==> src/rtl/int_ctrl.sv <==
// SM83 interrupt controller: IF/IE registers, IME with delayed EI, HALT wake,
// and the five M-cycle dispatch sequencer that drives the control unit.
module int_ctrl (
    input  logic        clk,
    input  logic        rst,
    input  logic        step,
    input  logic        instr_boundary,
    input  logic        ei,
    input  logic        di,
    input  logic        reti,
    input  logic        halted,
    input  logic [4:0]  irq_src,
    input  logic [15:0] bus_addr,
    input  logic        bus_we,
    input  logic [7:0]  bus_wdata,
    output logic [7:0]  bus_rdata,
    output logic        bus_sel,
    output logic        wake,
    output logic        int_busy,
    output logic        sp_dec,
    output logic        push_pch,
    output logic        push_pcl,
    output logic        vec_load,
    output logic [15:0] vector,
    output logic        ime
);

    typedef enum logic [2:0] {
        IDLE = 3'd0,
        W1   = 3'd1,
        W2   = 3'd2,
        PH   = 3'd3,
        PL   = 3'd4,
        LD   = 3'd5
    } state_t;

    state_t      state_q, state_d;
    logic [4:0]  if_q, if_d;
    logic [7:0]  ie_q;
    logic        ime_q;
    logic        ei_pend_q;
    logic [2:0]  n_q;
    logic        vec_valid_q;
    logic [15:0] vector_q;

    logic [4:0]  pending;
    logic [2:0]  sel_n;
    logic        found;
    logic        sel_if, sel_ie;
    logic        dispatch_go;
    logic        if_clr;

    // HALT only matters to the control unit, which leaves HALT on wake.
    logic        unused_halted;
    assign unused_halted = halted;

    assign sel_if   = (bus_addr == 16'hFF0F);
    assign sel_ie   = (bus_addr == 16'hFFFF);
    assign bus_sel  = sel_if | sel_ie;
    assign pending  = ie_q[4:0] & if_q;
    assign wake     = |pending;
    assign int_busy = (state_q != IDLE);
    assign ime      = ime_q;
    assign vector   = vector_q;

    assign dispatch_go = (state_q == IDLE) && step && instr_boundary && ime_q && (|pending);
    assign if_clr      = (state_q == LD) && step && vec_valid_q;

    always_comb begin
        bus_rdata = '0;
        if (sel_if)
            bus_rdata = {3'b111, if_q};
        else if (sel_ie)
            bus_rdata = ie_q;
    end

    always_comb begin
        sel_n = '0;
        found = 1'b0;
        for (int unsigned i = 0; i < 5; i++) begin
            if (pending[i] && !found) begin
                sel_n = 3'(i);
                found = 1'b1;
            end
        end
    end

    // Request pulses are applied last so they win over both a CPU write and the dispatch clear.
    always_comb begin
        if_d = if_q;
        if (if_clr)
            if_d[n_q] = 1'b0;
        if (bus_we && sel_if)
            if_d = bus_wdata[4:0];
        if_d = if_d | irq_src;
    end

    always_ff @(posedge clk or negedge rst) begin
        if (!rst) begin
            if_q <= '0;
            ie_q <= '0;
        end else begin
            if_q <= if_d;
            if (bus_we && sel_ie)
                ie_q <= bus_wdata;
        end
    end

    always_ff @(posedge clk or negedge rst) begin
        if (!rst) begin
            ime_q     <= 1'b0;
            ei_pend_q <= 1'b0;
        end else if (dispatch_go) begin
            ime_q <= 1'b0;
        end else if (step && !int_busy) begin
            if (di) begin
                ime_q     <= 1'b0;
                ei_pend_q <= 1'b0;
            end else begin
                if (reti)
                    ime_q <= 1'b1;
                if (ei_pend_q && instr_boundary) begin
                    ime_q     <= 1'b1;
                    ei_pend_q <= 1'b0;
                end
                if (ei)
                    ei_pend_q <= 1'b1;
            end
        end
    end

    always_ff @(posedge clk or negedge rst) begin
        if (!rst) begin
            state_q     <= IDLE;
            n_q         <= '0;
            vec_valid_q <= 1'b0;
            vector_q    <= '0;
        end else begin
            state_q <= state_d;
            if ((state_q == PL) && step) begin
                n_q         <= sel_n;
                vec_valid_q <= |pending;
                vector_q    <= (|pending) ? (16'h0040 + {10'd0, sel_n, 3'b000}) : 16'h0000;
            end
        end
    end

    always_comb begin
        state_d  = state_q;
        sp_dec   = 1'b0;
        push_pch = 1'b0;
        push_pcl = 1'b0;
        vec_load = 1'b0;
        unique case (state_q)
            IDLE: if (dispatch_go) state_d = W1;
            W1:   if (step) state_d = W2;
            W2: begin
                sp_dec = 1'b1;
                if (step) state_d = PH;
            end
            PH: begin
                sp_dec   = 1'b1;
                push_pch = 1'b1;
                if (step) state_d = PL;
            end
            PL: begin
                push_pcl = 1'b1;
                if (step) state_d = LD;
            end
            LD: begin
                vec_load = 1'b1;
                if (step) state_d = IDLE;
            end
            default: state_d = IDLE;
        endcase
    end

endmodule

==> config.mk <==
export PLATFORM = ihp-sg13g2
export DESIGN_NAME = int_ctrl
export DESIGN_NICKNAME = d
export VERILOG_FILES = /design/src/rtl/int_ctrl.sv
export SDC_FILE = /design/constraint.sdc
export NUM_CORES = 1
export LEC_CHECK = 0
export BUFFER_PORTS_ARGS = -buffer_cell sg13g2_buf_4
export CAP_MARGIN = 40
export CORE_MARGIN = 25
export CORE_UTILIZATION = 45
export CTS_CLUSTER_SIZE = 7
export DETAILED_ROUTE_END_ITERATION = 16
export GPL_TIMING_DRIVEN = 1
export MAX_ROUTING_LAYER = Metal4
export PLACE_DENSITY_LB_ADDON = 0.1
export SYNTH_ARGS = -nofsm -noshare
export SYNTH_HDL_FRONTEND = slang
export SYNTH_SLANG_ARGS = --single-unit
==> constraint.sdc <==
create_clock -name clk -period 2.11 [get_ports clk]
set_input_delay 0.422 -clock clk [delete_from_list [all_inputs] [get_ports clk]]
set_output_delay 0.422 -clock clk [all_outputs]
set_load 0.1 [all_outputs]
======== After elaboration in Yosys (flattened, before gate mapping) ========
Index checks and enable logic that the tools add are counted.
cells by class
  equality and inequality tests ........... 13
  divide/modulo/power cells ............... 0
  bitwise operators ....................... 6
  $lt $le $gt $ge ......................... 2
  $mul .................................... 0
  shift operators ......................... 0
  add/sub/neg operators ................... 1
  reductions and logical operators ........ 31
  muxes and demuxes ....................... 34
operator list
  kind                                                         count
  == test 16 bit (second input constant)                       2
  2-to-1 mux 3 bit                                             9
  2-to-1 mux 8 bit                                             3
  2-to-1 mux 1 bit                                             18
  one-hot mux 3 bit (6 select lines)                           1
  logical AND 1 bit                                            16
  inequality test 2 bit (second input constant)                6
  bitwise AND 5 bit                                            2
  2-to-1 mux 5 bit                                             2
  adder 7 x 6 -> 8 bit (first input constant)                  1
  == test 3 x 2 -> 1 bit (second input constant)               2
  == test 3 bit (second input constant)                        2
  AND reduction 6 bit                                          1
  nonzero test 3 bit                                           2
  logical NOT 1 bit                                            5
  NOT 5 bit                                                    1
  OR 5 bit                                                     1
  OR reduction 5 bit                                           1
  less-than comparator 3 x 4 -> 1 bit (second input constant)  1
  nonzero test 4 bit                                           1
  demux 1 bit (select 3 bit)                                   1
  == test 3 x 1 -> 1 bit (second input constant)               1
  >= comparator 3 x 1 -> 1 bit (second input constant)         1
  logical NOT 3 bit                                            1
  6 further kinds                                              6
word-level totals
  memories kept ........................... 0
  bits in registers ....................... 38
  bits in read-only memories .............. 0
  bits in writable memories ............... 0
  output and inout bits ................... 32
  latch bits .............................. 0
  input port bits ......................... 38

======== Longest topological paths before layout ========
Gate-level depths: netlist (run 1).
  word-level depth ........................ 16
  depth in mapped cells ................... 5
  depth with buffers taken out ............ 4

======== Least setup slack after synthesis (run 1) ========
No wires, ideal clock.
  path type ............................... input-to-output
  start ................................... input bus_addr[0]
  end ..................................... output bus_rdata[0]
  path slack .............................. 192 ps
  stages on the path ...................... 5
  data required time ...................... 1688 ps
  path buffers ............................ 1
  data arrival time ....................... 1496 ps
  cells stage by stage .................... nand4_1 > nor4_2 > buf_1 > a22oi_1 > inv_1
between the ends
  longest elaborated chain between the ends .. 3
RTL lines
  element               RTL line  source
  start, declared       13        input logic [15:0] bus_addr,
  == test 16 bit        58        assign sel_ie = (bus_addr == 16'hFFFF);
  2-to-1 mux 8 bit      73        else if (sel_ie)
  2-to-1 mux 8 bit (*)  71        if (sel_if)
  end, declared         16        output logic [7:0] bus_rdata,
Mark *: on every way between the ends. The rest lies on a longest branch, timed or not.

======== Worst setup path in the final report (run 1) ========
  start ................................... input bus_addr[0]
  end ..................................... output bus_rdata[1]
The elaborated chain is that of the path after synthesis.

==> qor.yml, run 1 <==
clock_tree:
  htreeDepth: 2
  cts_buffers: 5
  path_clk_slew_ns: 0.05
  clock_sinks: 22
  root_buffer: "buf_4"
  cts_tree: "done"
  postCtsSetupBuffers: 0
  cts_resized: 0
  cts_buffer_depth: 2
  clkLatencyLatePin_ns: 0.19
  ctsHoldBuffers: 0
global_route:
  grt_pass1_wl_um: 9180
  grt-ovfl-total: 0
  grt_max_degree: 9
  grt_antenna_before_repair: 0
  grt_usage_pct: 8.25
  grt_pass1_vias: 1299
worst_hold_path:
  whs_endpoint: "ime"
  worstHoldPathType: "reg -> reg"
  hold_start: "ime"
  min_path_cells: 2
yosys:
  yosysSeqAreaShare_pct: 46.3
  yosys-top-cells-area: "dfrbpq_1, mux2_1, buf_1"
  ys_warn_count: 1
  synthesis.instances: 146
  synth_flop_cell: "dfrbpq_1"
  synth_area_leader_cell: "dfrbpq_1"
  ys_ff_latch: 22
  yosysUniqueCellTypes: 28
  netlist_area_sq_um: 2330
  synth.avg_cell_area_sq_um: 15.9
  synth_top_area_share_pct: 46.3
route:
  vias_per_cell: 5.90
  avgRoutedWirePerCell_um: 29.6
  drcViolationCount: 0
  routed_wl_um: 6240
  dr.pass1.iters: 4
  drt.antenna.violating_nets: 0
  vias: 1244
  drt_iter0_drc: 77
layout:
  drive_gt1_share_pct: 31.8
  post-route-util_pct: 67.1
  final-seq-area_sq_um: 1080
  finish.instance_area_sq_um: 3240
  final_common_cell: "buf_4"
  n_antenna_cell: 0
  area_growth_pct: 39.3
  final_cell_mix: "buf_4, dfrbpq_1, inv_1, tielo"
  fin_nets: 249
  fillerInstances: 262
  multi_input_area_sq_um: 1070
run_status:
  status: "complete, no violations"
pwr:
  peakVddDrop_uv: 5200
  cellLeakagePower_uw: 0.119
  p_per_area_nw_per_um2: 385
sta:
  fmax_mhz: 513
  fin_crit_ns: 1.95
  rsz0062_at_grt: "false"
  drv_fanout: 0
  setup_violations: 0
  fin_worst_skew_ns: 0.00637
  hold_viol_final: 0
  final_max_slew_viol_count: 0
  tns_ns: 0
  tightestPinTransition_ns: 0.331
  maxSlewHeadroom_pct: 86.8
  fin_crit_sh_pct: 92.3
setup_path:
  rr_worst_depth: 4
  ff2ff_setup_slack_ns: 1.01
  path_class: "in -> out"
  r2r_end: "n_q[0]"
  critPathLaunch: "bus_addr[0]"
  critPathCaptureType: "output port"
  path_max_fanout: 6
  worst_setup_path_start_kind: "input pin"
  cp.required_ns: 1.69
  cp_data_arrival_time_ns: 1.53
  r2r-start: "state_q[2]"
die:
  die_h_um: 122
  coreArea_sq_um: 4830
  start_util_pct: 48.2
  fp.dieW_um: 122
  boundaryPins: 70
  tapCellCount: 0
  rows: 18
  die_area_sq_um: 14900
place:
  gp_congestion: 0.660
  place_area_sq_um: 3160
  place_hpwl_um: 5340
  io_buffer_count: 56
flow_run:
  cap_violations: 0
## per-stage QoR
step / worst slack (ns) / cells / hold slack, ns / power [uW]
2_1_floorplan: 0.192 / 157 / 0.279 / 949
5_1_grt: 0.0890 / 211 / 0.330 / 1300
3_5_place_dp: 0.181 / 204 / 0.292 / 1080
4_1_cts: 0.169 / 211 / 0.305 / 1260
3_3_place_gp: 0.212 / 204 / 0.288 / 1060
6_report: 0.162 / 211 / 0.300 / 1250
## worst max-delay path by stage
| stage | slack (ns) | to | cells after the start |
|---|---|---|---|
| floorplan | 0.19 | bus_rdata[0] | 5 |
| global placement | 0.21 | bus_rdata[1] | 7 |
| detailed placement | 0.18 | bus_rdata[1] | 7 |
| CTS | 0.17 | bus_rdata[1] | 7 |
| global route | 0.09 | bus_rdata[1] | 7 |
| finish | 0.16 | bus_rdata[1] | 7 |
## logic make-up after synthesis
family / count (synthesis) / synth area share, %
AOI/OAI and AO/OA: 35 / 16.1
xor gates and xnor gates: 1 / 0.624
buffers and inverters: 27 / 7.64
DFF: 22 / 46.3
muxes: 9 / 7.02
other: 1 / 0.312
and+or+nand+nor: 51 / 22.0
## synthesized netlist by cell type, types with 3 or more instances
master and instances:
a21o_1 8, a22oi_1 7, mux2_1 9, nand3_1 4
a221oi_1 3, nand2_1 8, inv_1 10, nand2b_1 3
nand4_1 7, dfrbpq_1 22, o21ai_1 10, a21oi_1 7
nor2b_1 3, and2_1 10, buf_1 17
## flip-flops by register name, indices dropped and copies added, names as in the netlist
register	count
n_q	3
ei_pend_q	1
ie_q	8
vector	1
state_q	3
if_q	5
ime	1
## worst max-delay path: stages
cell and delay [ns]:
buf_4 0.06, nand4_1 0.19, nor4_2 0.35, buf_2 0.20, a22oi_1 0.08, inv_1 0.05, buf_4 0.17
## report_power, final
group / internal (uW) / switching (uW)
clock network: 90.2 / 92.4
registers: 612 / 28.8
logic: 131 / 294
## metal layers
layer	vias up	global-route usage (%)	wire, um
Metal1	646	-	-
Metal5	-	-	0
Metal2	572	15.8	3570
Metal4	0	0.194	147
Metal3	26	8.62	2530
## final cells by class
type | instances | share of cell area [%]
multi-input cells | 96 | 32.8
clock inverters | 2 | 0.336
repair buffers | 64 | 27.0
clock buffers | 5 | 2.24
tie cells | 12 | 2.69
inverters | 10 | 1.68
flip-flops and latches | 22 | 33.2
No activity file was read; power rests on OpenSTA's default activity.
==> inputs of run 2 (changes only) <==
--- a/config.mk
+++ b/config.mk
@@ -7,6 +7,7 @@
 export LEC_CHECK = 0
 export BUFFER_PORTS_ARGS = -buffer_cell sg13g2_buf_4
 export CAP_MARGIN = 40
+export CORE_ASPECT_RATIO = 1.25
 export CORE_MARGIN = 25
 export CORE_UTILIZATION = 45
 export CTS_CLUSTER_SIZE = 7
==> run 2 against run 1 <==
Net effect:
- first-iteration DRC count is 38% lower
- global-route usage down 0.32 points
- setup slack improved by 0.078 ns
- wire length decreased by 3.5%
- cell count unchanged
- critical path type unchanged
- critical endpoint is now bus_rdata[5]
==> qor.yml, run 2 (synthesis results as in run 1) <==
place:
  place_hpwl_um: 5170  # -3.2%
  dp_slack_ns: 0.217  # +0.0356 ns
  io_buffer_count: 56  # unchanged
  gp_congestion: 0.725  # +9.7%
sta:
  maxSlewHeadroom_pct: 88.9  # +2.1 points
  setup_violations: 0  # unchanged
  rsz0062_at_grt: "false"
  fmax_mhz: 535  # +4.2%
  fin_worst_skew_ns: 0.00514  # -0.00123 ns
  fin_crit_ns: 1.87  # -0.0784 ns
  fin_crit_sh_pct: 88.6  # -3.7 points
  hold_viol_final: 0  # unchanged
  drv_fanout: 0  # unchanged
  final_max_slew_viol_count: 0  # unchanged
  tightestPinTransition_ns: 0.279  # -0.0516 ns
  tns_ns: 0  # unchanged
  setup_slack_ns: 0.240  # +0.0784 ns
die:
  coreArea_sq_um: 4830  # -0.15%
  die_area_sq_um: 14900  # +0.30%
  tapCellCount: 0  # unchanged
  fp.dieW_um: 114  # -6.2%
  rows: 20  # +2
  start_util_pct: 48.2  # +0.072 points
  boundaryPins: 70  # unchanged
  die_h_um: 130  # +7.0%
pwr:
  switching_power_uw: 417  # +0.29%
  cellLeakagePower_uw: 0.122  # +2.5%
  peakVddDrop_uv: 1500  # -71%
  p_int_uw: 833  # about the same
  pwr-share-comb_pct: 33.9  # -0.2 points
  pwr-share-clk_pct: 14.6  # about the same
  switching_share_pct: 33.3  # +0.074 points
  seq_power_share_pct: 51.5  # +0.2 points
  p_per_area_nw_per_um2: 386  # +0.18%
route:
  dr.pass1.iters: 4  # unchanged
  wl_metal3_um: 2770  # +9.4%
  routed_wl_um: 6030  # -3.5%
  wl_metal4_um: 76  # -48%
  drt_iter0_drc: 48  # -38%
  routedLengthmetal2_um: 3180  # -11%
  drcViolationCount: 0  # unchanged
  highest_layer: "Metal4"
  avgRoutedWirePerCell_um: 28.6  # -3.5%
  drt.antenna.violating_nets: 0  # unchanged
  vias: 1175  # -5.5%
  vias_per_cell: 5.57  # -5.5%
setup_path:
  path_max_fanout: 8  # +2
  ff2ff_setup_slack_ns: 1.01  # about the same
  cp_data_arrival_time_ns: 1.45  # -0.08 ns
  worst_setup_path_start_kind: "input pin"
  crit_top_cell: "buf_4"
  critPathLaunch: "bus_addr[0]"
  max_stage_delay_ns: 0.22  # -0.13 ns
  cpLargestDelayFamily: "buffers and inverters"
  critPathCaptureType: "output port"
  rr_worst_depth: 4  # unchanged
  slowest_stage: "nor4_2"
  cp_num_cells: 6  # -1
  cp-endpoint: "bus_rdata[5]"
  r2r_end: "n_q[0]"
  r2r-start: "state_q[2]"
  path_cells: "buf_4, nand4_1, nor4_2, buf_1, a21o_1, buf_4"
  path_class: "in -> out"
  path_buf_inv: 3  # -1
  cp.required_ns: 1.69  # about the same
layout:
  fillerInstances: 241  # -8.0%
  final_cell_mix: "buf_4, dfrbpq_1, inv_1, tielo"
  largest-register: "ie_q"
  fin_nets: 249  # unchanged
  largestRegisters: "ie_q x8, if_q x5"
  largest_reg_flops: 8  # unchanged
  area_growth_pct: 39.1
  final_common_cell: "buf_4"
  n_antenna_cell: 0  # unchanged
  drive_gt1_share_pct: 30.8  # -0.95 points
clock_tree:
  cts_tree: "done"
  path_clk_slew_ns: 0.05  # about the same
  ctsHoldBuffers: 0  # unchanged
  cts_resized: 0  # unchanged
  htreeDepth: 2  # unchanged
  cts_buffers: 5  # unchanged
  clkLatencyLatePin_ns: 0.19  # about the same
  postCtsSetupBuffers: 0  # unchanged
  clock_sinks: 22  # unchanged
  cts_buffer_depth: 2  # unchanged
  root_buffer: "buf_4"
global_route:
  grt_usage_pct: 7.93  # -0.32 points
  grt_antenna_before_repair: 0  # unchanged
  grt-ovfl-total: 0  # unchanged
  grt_max_degree: 9  # unchanged
  grt_pass1_wl_um: 9320  # +1.5%
  grt_pass1_vias: 1311  # +0.92%
flow_run:
  cap_violations: 0  # unchanged
run_status:
  status: "complete, no violations"
worst_hold_path:
  worstHoldPathType: "reg -> reg"
  hold_start: "ei_pend_q"
-- run 2: final cells by class --
| type | instances | area [sq um] | share of cell area, % |
|---|---|---|---|
| Clock buffer | 5 | 72.6 | 2.24 |
| Clock inverter | 2 | 10.9 | 0.336 |
| Sequential cell | 22 | 1080 | 33.3 |
| Timing Repair Buffer | 64 | 871 | 26.9 |
| Tie cell | 12 | 87.1 | 2.69 |
| Multi-Input combinational cell | 96 | 1070 | 32.9 |
| Inverter | 10 | 54.4 | 1.68 |
-- run 2: power groups by stage --
stage          combinational (uW)  clock (uW)  sequential [uW]
3_5_place_dp                  425           0              651
2_1_floorplan                 274           0              675
5_1_grt                       452         202              649
6_report                      424         182              644
4_1_cts                       427         187              643
3_3_place_gp                  417           0              648
-- run 2: worst min path at each step --
stage / to / slack, ns / cells past startpoint
after floorplan: state_q[1] / 0.28 / 1
after global placement: ime / 0.29 / 2
after detailed placement: ei_pend_q / 0.30 / 1
after CTS: ei_pend_q / 0.32 / 1
after global routing: ei_pend_q / 0.32 / 1
final: ei_pend_q / 0.32 / 1
-- run 2: through the flow --
stage	utilization (%)	hold slack, ns	cells	total power, uW	instance area [sq um]
after floorplan	-	0.279	157	949	2410
after detailed placement	65.4	0.305	204	1080	3160
final	67.1	0.316	211	1250	3240
after CTS	67.1	0.317	211	1260	3240
after global routing	67.1	0.325	211	1300	3240
after global placement	65.4	0.286	204	1060	3160
-- run 2: layer usage --
| metal | track usage [%] | vias up |
|---|---|---|
| Metal5 | - | - |
| Metal2 | 13.9 | 520 |
| Metal1 | - | 642 |
| Metal3 | 9.47 | 13 |
| Metal4 | 0 | 0 |
